File: config.mk
export PLATFORM = asap7
export DESIGN_NAME = dffram_bus_adapter
export DESIGN_NICKNAME = d
export VERILOG_FILES = /design/src/rtl/dffram_bus_adapter.sv
export SDC_FILE = /design/constraint.sdc
export NUM_CORES = 1
export LEC_CHECK = 0
export ABC_AREA = 1
export ABC_CLOCK_PERIOD_IN_PS = 160
export BUFFER_PORTS_ARGS = -buffer_cell BUFx2_ASAP7_75t_R
export CORE_ASPECT_RATIO = 1.75
export CORE_MARGIN = 1.5
export CORE_UTILIZATION = 40
export CORNER = BC
export DETAILED_ROUTE_END_ITERATION = 6
export GPL_TIMING_DRIVEN = 0
export PLACE_DENSITY = 0.73
export SYNTH_ARGS = -nofsm -noshare
export SYNTH_HDL_FRONTEND = slang
export SYNTH_SLANG_ARGS = --single-unit
File: constraint.sdc
# times in ps, capacitances in fF
create_clock -name clk_i -period 160 [get_ports clk_i]
set_input_delay 8 -clock clk_i [delete_from_list [all_inputs] [get_ports clk_i]]
set_output_delay 8 -clock clk_i [all_outputs]
set_load 2 [all_outputs]
File: src/rtl/dffram_bus_adapter.sv
// Valid/ready front end for a 4096x32 DFFRAM.
// Byte-addressed requests go to the RAM port in the cycle they are accepted.
// The 1-cycle read latency is absorbed by a one-entry stage register.
// In-order responses wait in a small FIFO, so the consumer may stall without losing data.
module dffram_bus_adapter #(
    parameter int unsigned ADDR_W    = 12,
    parameter int unsigned RSP_DEPTH = 3
) (
    input  logic              clk_i,
    input  logic              rst_ni,
    input  logic              req_valid_i,
    output logic              req_ready_o,
    input  logic              req_we_i,
    input  logic [31:0]       req_addr_i,
    input  logic [3:0]        req_be_i,
    input  logic [31:0]       req_wdata_i,
    output logic              rsp_valid_o,
    input  logic              rsp_ready_i,
    output logic [31:0]       rsp_rdata_o,
    output logic              rsp_err_o,
    output logic              ram_en_o,
    output logic [3:0]        ram_we_o,
    output logic [31:0]       ram_di_o,
    output logic [ADDR_W-1:0] ram_a_o,
    input  logic [31:0]       ram_do_i
);

    localparam int unsigned CNT_W = $clog2(RSP_DEPTH + 1);
    localparam int unsigned PTR_W = $clog2(RSP_DEPTH);

    // Outstanding responses: stage-1 entry plus FIFO entries.
    logic [CNT_W-1:0] count;
    logic [CNT_W-1:0] count_nxt;

    // Stage-1 register: tracks the request whose RAM read data arrives this cycle.
    logic             s1_valid;
    logic             s1_we;
    logic             s1_err;

    // Response FIFO storage and pointers.
    logic [31:0]      fifo_rdata [RSP_DEPTH];
    logic             fifo_err   [RSP_DEPTH];
    logic [PTR_W-1:0] wr_ptr;
    logic [PTR_W-1:0] rd_ptr;
    logic [CNT_W-1:0] fill;
    logic [CNT_W-1:0] fill_nxt;

    logic             accept;
    logic             req_err;
    logic             push;
    logic             pop;
    logic             fifo_empty;
    logic [31:0]      push_rdata;

    // Request side: acceptance, address checking and the RAM port drive.
    always_comb begin
        req_ready_o = 1'b0;
        accept      = 1'b0;
        req_err     = 1'b0;
        ram_en_o    = 1'b0;
        ram_we_o    = 4'b0;
        req_ready_o = rst_ni & (count < CNT_W'(RSP_DEPTH));
        accept      = req_valid_i & req_ready_o;
        req_err     = (req_addr_i[1:0] != 2'b00) |
                      (req_addr_i[31:ADDR_W+2] != '0);
        ram_en_o    = accept & ~req_err;
        ram_we_o    = (ram_en_o & req_we_i) ? req_be_i : 4'b0;
        ram_a_o     = req_addr_i[ADDR_W+1:2];
        ram_di_o    = req_wdata_i;
    end

    // Response side: FIFO head, push/pop and the next values of the counters.
    always_comb begin
        fifo_empty  = (fill == '0);
        rsp_valid_o = rst_ni & ~fifo_empty;
        pop         = rsp_valid_o & rsp_ready_i;
        push        = s1_valid;
        push_rdata  = (s1_valid & ~s1_we & ~s1_err) ? ram_do_i : 32'h0;
        rsp_rdata_o = rsp_valid_o ? fifo_rdata[rd_ptr] : 32'h0;
        rsp_err_o   = rsp_valid_o ? fifo_err[rd_ptr] : 1'b0;
        count_nxt   = count + CNT_W'(accept) - CNT_W'(pop);
        fill_nxt    = fill + CNT_W'(push) - CNT_W'(pop);
    end

    // Control state: outstanding count, stage-1 tracking and FIFO pointers.
    always_ff @(posedge clk_i) begin
        if (!rst_ni) begin
            count    <= '0;
            s1_valid <= 1'b0;
            s1_we    <= 1'b0;
            s1_err   <= 1'b0;
            wr_ptr   <= '0;
            rd_ptr   <= '0;
            fill     <= '0;
        end else begin
            count    <= count_nxt;
            s1_valid <= accept;
            s1_we    <= req_we_i;
            s1_err   <= req_err;
            fill     <= fill_nxt;
            if (push) begin
                wr_ptr <= (wr_ptr == PTR_W'(RSP_DEPTH - 1)) ? '0 : wr_ptr + PTR_W'(1);
            end
            if (pop) begin
                rd_ptr <= (rd_ptr == PTR_W'(RSP_DEPTH - 1)) ? '0 : rd_ptr + PTR_W'(1);
            end
        end
    end

    // FIFO payload storage; it is never reset because the fill level guards reads.
    always_ff @(posedge clk_i) begin
        if (rst_ni && push) begin
            fifo_rdata[wr_ptr] <= push_rdata;
            fifo_err[wr_ptr]   <= s1_err;
        end
    end

    // The outstanding count bounds the FIFO, so a push into a full FIFO indicates a design bug.
    assert property (@(posedge clk_i) disable iff (!rst_ni)
        !(push && !pop && (fill == CNT_W'(RSP_DEPTH))));

endmodule

File: asap7_excerpts/config.mk
# Some lines of asap7/config.mk
# A value set with ?= is a default, which the design's own settings replace.
export DONT_USE_CELLS          = *x1p*_ASAP7* *xp*_ASAP7*
export DONT_USE_CELLS          += SDF* ICG*
export MIN_ROUTING_LAYER       ?= M2
export MIN_CLK_ROUTING_LAYER   ?= M4
export MAX_ROUTING_LAYER       ?= M7
File: asap7_excerpts/tech.lef
# Some lines of asap7/lef/asap7_tech_1x_201209.lef
LAYER M1
  TYPE ROUTING ;
  DIRECTION VERTICAL ;
  PITCH 0.036 ;
  WIDTH 0.018 ;
END M1
LAYER M2
  TYPE ROUTING ;
  DIRECTION HORIZONTAL ;
  WIDTH 0.018 ;
  PITCH 0.045 0.036 ;
END M2
LAYER M3
  TYPE ROUTING ;
  DIRECTION VERTICAL ;
  PITCH 0.036 ;
  WIDTH 0.018 ;
END M3
LAYER M4
  TYPE ROUTING ;
  DIRECTION HORIZONTAL ;
  PITCH 0.048 ;
  WIDTH 0.024 ;
END M4
LAYER M5
  TYPE ROUTING ;
  DIRECTION VERTICAL ;
  PITCH 0.048 ;
  WIDTH 0.024 ;
END M5
LAYER M6
  TYPE ROUTING ;
  DIRECTION HORIZONTAL ;
  PITCH 0.064 ;
  WIDTH 0.032 ;
END M6
LAYER M7
  TYPE ROUTING ;
  DIRECTION VERTICAL ;
  PITCH 0.064 ;
  WIDTH 0.032 ;
  TYPE ROUTING ;
  DIRECTION VERTICAL ;
END M7
# Some lines of asap7/lef/asap7sc7p5t_28_R_1x_220121a.lef
SITE asap7sc7p5t
  CLASS CORE ;
  SIZE 0.054 BY 0.270 ;
END asap7sc7p5t
File: asap7_excerpts/setRC.tcl
# Some lines of asap7/setRC.tcl
# Resistance in kohm and capacitance in fF, per um of wire. Final timing uses extracted values instead.
set_layer_rc -layer M2 -resistance 4.62311E-02 -capacitance 1.84542E-01
set_layer_rc -layer M3 -resistance 3.63251E-02 -capacitance 1.53955E-01
set_layer_rc -layer M4 -resistance 2.03083E-02 -capacitance 1.89434E-01
set_layer_rc -layer M5 -resistance 1.93005E-02 -capacitance 1.71593E-01
set_layer_rc -layer M6 -resistance 1.18619E-02 -capacitance 1.76146E-01
set_layer_rc -layer M7 -resistance 1.25311E-02 -capacitance 1.47030E-01
set_wire_rc -signal -resistance 3.23151E-02 -capacitance 1.73323E-01
set_wire_rc -clock -resistance 5.13971E-02 -capacitance 1.44549E-01
File: asap7_excerpts/cells.lib
/* Parts of the Liberty data used for synthesis and timing (excerpt, values as in the source).
   Cells: for some kinds of gate, the type with the most instances after synthesis of the first run.
   It also covers part of the worst setup path after synthesis of the first run. Delay tables are
   given for some arcs of that path, cut to the rows and columns near its slews and loads. Of an
   arc's conditions, only those that set its delay on the path are kept. Further tables are
   examples, with their first few index points only. Units and nominal conditions, the same in each
   file, are given once. Other cells, attributes and tables are omitted. */
/* asap7/lib/NLDM/asap7sc7p5t_AO_RVT_FF_nldm_211120.lib.gz */
library (asap7sc7p5t_AO_RVT_FF_nldm_211120) {
  delay_model : table_lookup;
  capacitive_load_unit (1,ff);
  leakage_power_unit : "1pW";
  time_unit : "1ps";
  voltage_unit : "1V";
  nom_temperature : 0;
  nom_voltage : 0.77;
  operating_conditions (PVT_0P77V_0C) {
    process : 1;
    temperature : 0;
    voltage : 0.77;
  }
  lu_table_template (delay_template_7x7_x1) {
    variable_1 : input_net_transition;
    variable_2 : total_output_net_capacitance;
  }
  cell (AO21x2_ASAP7_75t_R) {
    area : 0.10206;
    pin (Y) {
      direction : output;
      function : "(A1 * A2) + (B)";
      timing () {
        related_pin : "B";
        timing_sense : positive_unate;
        timing_type : combinational;
        when : "(!A1 * A2)";
        cell_rise (delay_template_7x7_x1) {
          index_1 ("5, 10");
          index_2 ("1.44, 2.88");
          values ( \
            "11.8225, 14.0856", \
            "13.3961, 15.6574" \
          );
        }
      }
    }
    pin (A1) {
      direction : input;
      capacitance : 0.619635;
      rise_capacitance : 0.619635;
      fall_capacitance : 0.612907;
    }
    pin (A2) {
      direction : input;
      capacitance : 0.635558;
      rise_capacitance : 0.635482;
      fall_capacitance : 0.635558;
    }
    pin (B) {
      direction : input;
      capacitance : 0.635811;
      rise_capacitance : 0.628616;
      fall_capacitance : 0.635811;
    }
  }
}
/* asap7/lib/NLDM/asap7sc7p5t_INVBUF_RVT_FF_nldm_220122.lib.gz */
library (asap7sc7p5t_INVBUF_RVT_FF_nldm_211120) {
  lu_table_template (delay_template_7x7_x1) {
    variable_1 : input_net_transition;
    variable_2 : total_output_net_capacitance;
  }
  cell (BUFx3_ASAP7_75t_R) {
    area : 0.08748;
    pin (Y) {
      direction : output;
      function : "A";
      timing () {
        related_pin : "A";
        timing_sense : positive_unate;
        timing_type : combinational;
        cell_rise (delay_template_7x7_x1) {
          index_1 ("5, 10, 20");
          index_2 ("5.76, 11.52, 23.04");
          values ( \
            "16.1685, 21.4832, 31.7658", \
            "17.6644, 22.9715, 33.2555", \
            "20.3944, 25.6585, 35.9459" \
          );
        }
      }
    }
    pin (A) {
      direction : input;
      capacitance : 0.693513;
      rise_capacitance : 0.693366;
      fall_capacitance : 0.693513;
    }
  }
  cell (INVx1_ASAP7_75t_R) {
    area : 0.04374;
    leakage_power () {
      value : 32.6162;
    }
    pin (Y) {
      direction : output;
      function : "!A";
    }
    pin (A) {
      direction : input;
      capacitance : 0.683716;
      rise_capacitance : 0.683678;
      fall_capacitance : 0.683716;
    }
  }
}
/* asap7/lib/NLDM/asap7sc7p5t_SIMPLE_RVT_FF_nldm_211120.lib.gz */
library (asap7sc7p5t_SIMPLE_RVT_FF_nldm_250407) {
  lu_table_template (delay_template_7x7) {
    variable_1 : input_net_transition;
    variable_2 : total_output_net_capacitance;
  }
  power_lut_template (power_template_7x7) {
    variable_1 : input_transition_time;
    variable_2 : total_output_net_capacitance;
  }
  cell (AND3x1_ASAP7_75t_R) {
    area : 0.08748;
    cell_leakage_power : 64.4823;
    leakage_power () {
      value : 64.4823;
    }
    pin (Y) {
      direction : output;
      function : "(A * B * C)";
      internal_power () {
        related_pin : "C";
        rise_power (power_template_7x7) {
          index_1 ("5, 10");
          index_2 ("0.72, 1.44, 2.88");
          values ( \
            "0.362125, 0.371959, 0.383826", \
            "0.351447, 0.361175, 0.373079" \
          );
        }
      }
    }
    pin (A) {
      direction : input;
      capacitance : 0.653322;
      rise_capacitance : 0.652422;
      fall_capacitance : 0.653322;
    }
    pin (B) {
      direction : input;
      capacitance : 0.612447;
      rise_capacitance : 0.612447;
      fall_capacitance : 0.601276;
    }
    pin (C) {
      direction : input;
      capacitance : 0.645417;
      rise_capacitance : 0.645417;
      fall_capacitance : 0.633478;
    }
  }
  cell (AND3x4_ASAP7_75t_R) {
    area : 0.20412;
    pin (Y) {
      direction : output;
      function : "(A * B * C)";
      timing () {
        related_pin : "A";
        timing_sense : positive_unate;
        timing_type : combinational;
        cell_rise (delay_template_7x7) {
          index_1 ("10, 20, 40");
          index_2 ("2.88, 5.76");
          values ( \
            "20.2761, 23.2272", \
            "23.0439, 25.983", \
            "27.0469, 30.0486" \
          );
        }
      }
    }
    pin (A) {
      direction : input;
      capacitance : 1.08526;
      rise_capacitance : 1.08323;
      fall_capacitance : 1.08526;
    }
    pin (B) {
      direction : input;
      capacitance : 1.04071;
      rise_capacitance : 1.04071;
      fall_capacitance : 1.00843;
    }
    pin (C) {
      direction : input;
      capacitance : 1.07619;
      rise_capacitance : 1.07619;
      fall_capacitance : 1.0428;
    }
  }
}
/* asap7/lib/NLDM/asap7sc7p5t_SEQ_RVT_FF_nldm_220123.lib */
library (asap7sc7p5t_SEQ_RVT_FF_nldm_220123) {
  lu_table_template (delay_template_7x7) {
    variable_1 : input_net_transition;
    variable_2 : total_output_net_capacitance;
  }
  power_lut_template (passive_power_template_7x1) {
    variable_1 : input_transition_time;
  }
  cell (DFFHQNx1_ASAP7_75t_R) {
    area : 0.2916;
    leakage_power () {
      value : 150.698;
    }
    pin (QN) {
      direction : output;
      function : "IQN";
      timing () {
        related_pin : "CLK";
        timing_sense : non_unate;
        timing_type : rising_edge;
        cell_fall (delay_template_7x7) {
          index_1 ("5, 10, 20");
          index_2 ("2.88, 5.76, 11.52");
          values ( \
            "41.5655, 50.4255, 65.2031", \
            "43.095, 51.954, 66.7169", \
            "45.8049, 54.6668, 69.46" \
          );
        }
      }
    }
    pin (CLK) {
      direction : input;
      capacitance : 0.52201;
      rise_capacitance : 0.517449;
      fall_capacitance : 0.52201;
      internal_power () {
        when : "(!D * !QN)";
        fall_power (passive_power_template_7x1) {
          index_1 ("5, 10, 20");
          values ( \
            "0.729938, 0.724046, 0.718802" \
          );
        }
      }
    }
    pin (D) {
      direction : input;
      capacitance : 0.62135;
      rise_capacitance : 0.62135;
      fall_capacitance : 0.619256;
    }
    ff (IQN,IQNN) {
      clocked_on : "CLK";
      next_state : "!D";
    }
  }
}
### The excerpt's cells in the synthesized netlist of the first run

Instances and area
* INVx1: count 115, area 5.030 um^2
* DFFHQNx1: count 112, area 32.659 um^2
* AND3x1: count 98, area 8.573 um^2
* BUFx3: count 14, area 1.225 um^2
* AO21x2: count 10, area 1.021 um^2
* AND3x4: count 1, area 0.204 um^2
* types not in the excerpt (22): count 339, area 35.021 um^2
* total: count 689, area 83.733 um^2

### Worst setup path after synthesis of the first run, arc by arc

Ideal clock, no wire load.

* path kind: register -> register
* clock arrival at the launching flip-flop: 0.0 ps

Arc by arc
* DFFHQNx1: arc CLK -> QN, edge in and out rise -> fall, slew at the input 0.0 ps, fanout 3, load capacitance 4.27 fF, cell delay 44.3 ps
* INVx3: arc A -> Y, edge in and out fall -> rise, slew at the input 31.3 ps, fanout 5, load capacitance 6.73 fF, cell delay 16.6 ps
* AND3x4: arc A -> Y, edge in and out rise -> rise, slew at the input 20.8 ps, fanout 6, load capacitance 4.22 fF, cell delay 24.6 ps
* BUFx6f: arc A -> Y, edge in and out rise -> rise, slew at the input 12.6 ps, fanout 10, load capacitance 7.04 fF, cell delay 15.8 ps
* BUFx3: arc A -> Y, edge in and out rise -> rise, slew at the input 10.5 ps, fanout 10, load capacitance 6.52 fF, cell delay 18.5 ps
* AND3x1: arc A -> Y, edge in and out rise -> rise, slew at the input 16.2 ps, fanout 1, load capacitance 0.63 fF, cell delay 18.5 ps
* AO21x2: arc B -> Y, edge in and out rise -> rise, slew at the input 8.7 ps, fanout 1, load capacitance 0.62 fF, cell delay 11.7 ps

* arrival: 150.0 ps
* required time: 145.0 ps
* setup slack: -5.0 ps

==> metrics.cfg, run 1 <==
[global_routing]
grt_pass1_wl_um = 3260
grt-ovfl-total = 0
grt_max_degree = 17
m4_usage = 0.0303
grt_util_m2 = 0.152
grtUsagem3 = 0.186
grt.total_usage = 0.0820
grt_pass1_vias = 6659
busiest_layer = M3

[routing]
finalWirelength_um = 2260
drtAntennaViolNets = 0
routedWlPerCell_um = 2.00
avgViaCountPerCell = 6.16
route.detailed.drc = 0
drtIter0Drc = 131
drtPass1Iterations = 4
dr_total_vias = 6963

[critical_path]
arrival_ps = 195
cpLargestDelayFamily = buffers and inverters
cp_max_fo = 5
critPathKind = flop to output port
cpMaxStageDelayCell = DFFHQNx1
cp.required_ps = 152
r2r_start = push
cp.buffers_inverters = 4
crit_chain = BUFx3 > AOI21x1 > INVx3 > BUFx6f > AOI211x1 > BUFx3
slowest_delay_ps = 38
cp-start-kind = flop
cp-end-kind = output port
worst_path_most_repeated_cell = BUFx3
critPathLaunch = fill[1]

[cells_and_area]
areaGrowthSynthToFinish_pct = 38.6
nets = 1091
final_common_cell = BUFx2
fin_area_um2 = 116
multiInputGateArea_um2 = 37.9
final_cell_mix = BUFx2, INVx1, DFFHQNx1
seq_area_um2 = 32.7
diodes = 0
drive_above_1_share = 0.462
fillers = 1037

[clocking]
insertion_delay_ps = 51
clk_pin_slew_worst_paths_ps = 24
h-tree-depth = 3
cts_tree = built
cts_buffers = 9
cts-root-buf = BUFx4
cts_sinks = 112
clockBufferDepth = 2

[yosys]
avgSynthCellArea_um2 = 0.122
synth_xor_area_frac = 0.00192
synthAdderAreaFrac = 0
ys_seq_elements = 112
synth-simple-area-share = 0.199
syn_nets = 794
yosys_most_used_dff = DFFHQNx1
yosys_warnings = 1
synth_comb_area_leader = compound AO/OA/AOI/OAI gates
synth_compound_area_frac = 0.248
synth-async-reset-ratio = 0
synth_cell_types = 28
synth_area_um2 = 83.7
ys_seq_area_frac = 0.390
synth_cells = 689

[job]
drv_cap = 0

[sta]
worst_pin_slew_ps = 41.1
clock_skew_ps = 4.20
slew_viol_final = 0
finalWorstSetupSlack_ps = -43.3
setup_viol = 127
min_period_ps = 203
fin_crit_sh = 1.27
rsz0062_at_grt = true
fmax_ghz = 4.92
hold_viol = 0
relSlewSlack = 0.872

[die]
ioPinCount = 189
core_area_um2 = 206
start_util = 0.406
dieArea_um2 = 309
rows = 70
dieHeight_um = 22.1
die_w_um = 13.9

[placement]
place_ws_ps = -21.1
place_area_um2 = 98.8
io_buffers = 143
dp_hpwl_um = 1550
gp_congestion = 0.525

[pwr]
powerDensity_nw_per_um2 = 20000
vdd_drop_max_uv = 8100
power.leakage_nw = 83.7

[min_path]
hold_path_class = input pin to flop
min_from = rst_ni

[status]
status = complete, but fails checks
violations = negative setup slack

==> routing by layer <==
layer	vias to the layer above	part of all wire	wire (um)
M1	2812	-	-
M2	3637	0.32	727
M3	421	0.54	1220
M4	91	0.095	214
M5	2	0.039	88
M6	0	0.00089	2
M7	-	0	0
==> cell usage after synthesis, types with 6 or more instances <==
library cell | count | area [um2]
AOI211x1 | 34 | 5.95
OA211x2 | 33 | 3.85
DFFHQNx1 | 112 | 32.7
NOR3x1 | 6 | 0.962
BUFx6f | 13 | 1.90
INVx1 | 115 | 5.03
AND3x1 | 98 | 8.57
BUFx3 | 14 | 1.22
NAND2x1 | 42 | 3.67
NOR2x1 | 21 | 1.84
BUFx2 | 62 | 4.52
AO21x1 | 93 | 8.14
AOI21x1 | 8 | 0.933
AO21x2 | 10 | 1.02
OAI21x1 | 7 | 0.816
==> what timing repair did <==
action | 4_1_cts | 5_1_grt
resized for setup | 67 | 79
cloned | 4 | 19
hold buffers | 79 | 2
endpoints found under the setup margin | 136 | 135
setup buffers | 15 | 26
pin swaps | 9 | 51
endpoints found under the hold margin | 109 | 1
==> stage by stage <==
step           power, mW  hold WS, ps  instances   util  TNS, ps
3_3_place_gp        1.66         22.3        972  0.479    -1581
4_1_cts             2.29        0.589       1085  0.530    -1530
2_1_floorplan       1.55         10.2        689      -    -96.8
5_1_grt             2.38         1.41       1130  0.563    -2609
6_report            2.32         2.09       1130  0.563    -1922
3_5_place_dp        1.67         22.7        972  0.479    -1731
==> power breakdown <==
part           switching [mW]  internal [mW]
sequential             0.0292           1.14
clock                   0.342          0.222
combinational           0.288          0.307
==> area by class of cell <==
| class | instances | area share |
|---|---|---|
| buffer | 90 | 0.0888 |
| clock buffer | 13 | 0.0126 |
| clock inverter | 2 | 0.00126 |
| inverter | 121 | 0.0481 |
| multi-input combinational | 366 | 0.327 |
| sequential | 112 | 0.282 |
| tap | 140 | 0.0352 |
| timing repair buffer | 285 | 0.205 |
| timing repair inverter | 1 | 0.000503 |
==> kinds of logic (layout without fill, tap and decap cells) <==
kind of cell | Yosys count | count (layout)
flip-flops | 112 | 112
XOR/XNOR | 1 | 1
buffers and inverters | 212 | 512
AND/OR/NAND/NOR | 178 | 179
AO/OA/AOI/OAI | 186 | 186
==> flip-flops by register name, summed over array words and instances (netlist names), named ones only <==
| name | count |
|---|---|
| s1_err | 1 |
| fifo_err | 3 |
| wr_ptr | 2 |
| rd_ptr | 2 |
| count | 2 |
| fifo_rdata | 96 |
| s1_we | 1 |
| push | 1 |
| fill | 2 |
==> path summary, 6_finish.rpt <==
path / slack [ps] / cells after the start / endpoint
worst max-delay path: -43 / 6 / rsp_rdata_o[23]
worst max register to register: -9 / 8 / fifo_rdata[2][3]
worst min register to register: 44 / 2 / fifo_rdata[1][1]
worst min-delay path: 2 / 5 / push
==> worst register-to-register path, stage delays in order (launching register included) <==
cell and delay [ps]:
DFFHQNx1 46, INVx3 13, NAND2x2 14, NOR2x2 14
BUFx3 16, BUFx6f 13, BUFx6f 13, AND3x1 19
AO21x1 12
Power figures use the tool's default switching activity.
==> inputs of run 2 (changes only) <==
- PLACE_DENSITY: 0.73 -> 0.67
==> run 2 against run 1 <==
  * The flow still finishes with violations (negative setup slack)
  * Flip-flop and latch count stayed put
  * Clock power grew 19%
  * Hold slack improved by 0.15 ps
  * Largest power group unchanged
==> metrics.cfg, run 2 (same netlist as run 1, synthesis figures left out) <==
[status]
status = complete, but fails checks
violations = negative setup slack

[die]
dieHeight_um = 22.1  ; unchanged
start_util = 0.406  ; unchanged
core_area_um2 = 206  ; unchanged
die_w_um = 13.9  ; unchanged
dieArea_um2 = 309  ; unchanged
ioPinCount = 189  ; unchanged
rows = 70  ; unchanged

[cells_and_area]
final_cell_mix = BUFx2, INVx1, DFFHQNx1
largest_reg_flops = 96  ; unchanged
nets = 1086  ; -0.46%
drive_above_1_share = 0.457  ; -0.00421
areaGrowthSynthToFinish_pct = 38.6  ; about the same
diodes = 0  ; unchanged
top_regs = fifo_rdata: 96 flops, fifo_err: 3 flops
final_common_cell = BUFx2
fillers = 1136  ; +9.5%
top_register = fifo_rdata
fin_area_um2 = 116  ; about the same

[min_path]
hold_path_class = input pin to flop

[routing]
finalWirelength_um = 2230  ; -1.5%
dr_total_vias = 6919  ; -0.63%
drtAntennaViolNets = 0  ; unchanged
routedWlPerCell_um = 1.98  ; -1.1%
route.detailed.drc = 0  ; unchanged
drtPass1Iterations = 3  ; -1
drtIter0Drc = 84  ; -36%
avgViaCountPerCell = 6.14  ; -0.28%

[global_routing]
grt_pass1_vias = 6571  ; -1.3%
grt.total_usage = 0.0820  ; about the same
grt_pass1_wl_um = 3250  ; -0.28%
grt_max_degree = 17  ; unchanged
grt-ovfl-total = 0  ; unchanged

[sta]
setup_viol = 114  ; -10%
slew_viol_final = 0  ; unchanged
hold_viol = 0  ; unchanged
min_period_ps = 210  ; +6.70 ps
clock_skew_ps = 4.08  ; -0.118 ps
worst_pin_slew_ps = 44.8  ; +3.73 ps
fin_crit_sh = 1.31  ; +0.0419
holdWs_ps = 2.24  ; +0.153 ps
relSlewSlack = 0.860  ; -0.0116
finalWorstSetupSlack_ps = -50.0  ; -6.70 ps
fmax_ghz = 4.76  ; -3.2%
rsz0062_at_grt = true

[pwr]
powerDensity_nw_per_um2 = 20900  ; +4.4%
vdd_drop_max_uv = 9570  ; +18%
power.leakage_nw = 83.2  ; -0.64%

[clocking]
clockBufferDepth = 2  ; unchanged
h-tree-depth = 3  ; unchanged
cts_tree = built
cts-root-buf = BUFx4
cts_buffers = 9  ; unchanged
insertion_delay_ps = 51  ; about the same
clk_pin_slew_worst_paths_ps = 24  ; about the same
cts_sinks = 112  ; unchanged

[critical_path]
cp_max_fo = 10  ; +5
r2r_start = push
critPathKind = flop to output port
arrival_ps = 202  ; +7 ps
r2r_end = fifo_rdata[1][7]
crit_end = rsp_rdata_o[23]
crit_chain = BUFx6f > BUFx12f > NAND2x1 > OA211x2 > AOI211x1 > BUFx3
worst-path-stages = 6  ; unchanged
slowest_delay_ps = 48  ; +10 ps
cpLargestDelayFamily = buffers and inverters
r2r_cells = 6  ; -2
cp.required_ps = 152  ; about the same
cpMaxStageDelayCell = DFFHQNx1
cp.buffers_inverters = 3  ; -1
cp-end-kind = output port
cp-start-kind = flop
r2r_setup_slack_ps = -7  ; +2 ps

[placement]
dp_hpwl_um = 1560  ; +0.68%
gp_congestion = 0.529  ; +0.80%
io_buffers = 143  ; unchanged
place_ws_ps = -18.2  ; +2.86 ps
place_area_um2 = 98.8  ; unchanged

[job]
drv_cap = 0  ; unchanged

-- run 2: repair_timing --
item                                   CTS  global route
gates resized for setup                 43            91
hold buffers                            86             1
pin swaps                               10            71
setup endpoints to repair              136           134
cloned                                   0            19
setup buffers                           14            19
endpoints found under the hold margin  109             1
-- run 2: how the worst min path moves through the flow --
| stage | slack, ps | cells after the start | to | startpoint |
|---|---|---|---|---|
| 2_1_floorplan | 10 | 1 | s1_we | req_we_i |
| 3_3_place_gp | 22 | 3 | fill[0] | rst_ni |
| 3_5_place_dp | 23 | 3 | fill[0] | rst_ni |
| 4_1_cts | 1 | 5 | fifo_rdata[2][21] | ram_do_i[21] |
| 5_1_grt | 0.6 | 5 | fifo_rdata[1][30] | ram_do_i[30] |
| 6_report | 2 | 5 | fifo_rdata[1][28] | ram_do_i[28] |
-- run 2: per-stage QoR --
| step | power [mW] | instances | util | TNS [ps] |
|---|---|---|---|---|
| finish | 2.43 | 1126 | 0.563 | -1768 |
| global route | 2.48 | 1126 | 0.563 | -2550 |
| CTS | 2.38 | 1088 | 0.531 | -1703 |
| detailed placement | 1.67 | 972 | 0.479 | -1641 |
| global placement | 1.67 | 972 | 0.479 | -1619 |
| floorplan | 1.55 | 689 | - | -96.8 |
-- run 2: layout make-up --
class | instances | area [um2] | share of cell area
multi-input cells | 365 | 37.7 | 0.325
flip-flops and latches | 112 | 32.7 | 0.282
repair buffers | 282 | 23.6 | 0.204
plain buffers | 90 | 10.2 | 0.0882
inverters | 121 | 5.57 | 0.0480
well taps | 140 | 4.08 | 0.0352
clock buffers | 16 | 2.08 | 0.0180
-- run 2: power by group --
part           leakage (nW)  switching [mW]  internal (mW)
sequential             18.4          0.0287           1.14
combinational          63.1           0.282          0.307
clock                  1.72           0.351          0.321
total                  83.2           0.662           1.76
-- run 2: layer usage --
| metal | vias to the layer above | share of wire | GRT usage | wire length [um] |
|---|---|---|---|---|
| M4 | 90 | 0.094 | 0.0314 | 209 |
| M3 | 428 | 0.52 | 0.179 | 1160 |
| M6 | 0 | 0 | 0 | 0 |
| M2 | 3597 | 0.34 | 0.156 | 757 |
| M1 | 2802 | - | - | - |
| M5 | 2 | 0.044 | 0.0291 | 98 |
| M7 | - | 0 | 0 | 0 |
-- run 2: worst reg2reg max path, stage delays in order, from the launching register on --
cell and delay, ps:
DFFHQNx1 47, INVx3 11, NAND2x2 19, NOR2x2 24, INVx4 21, BUFx6f 19
AO21x1 17
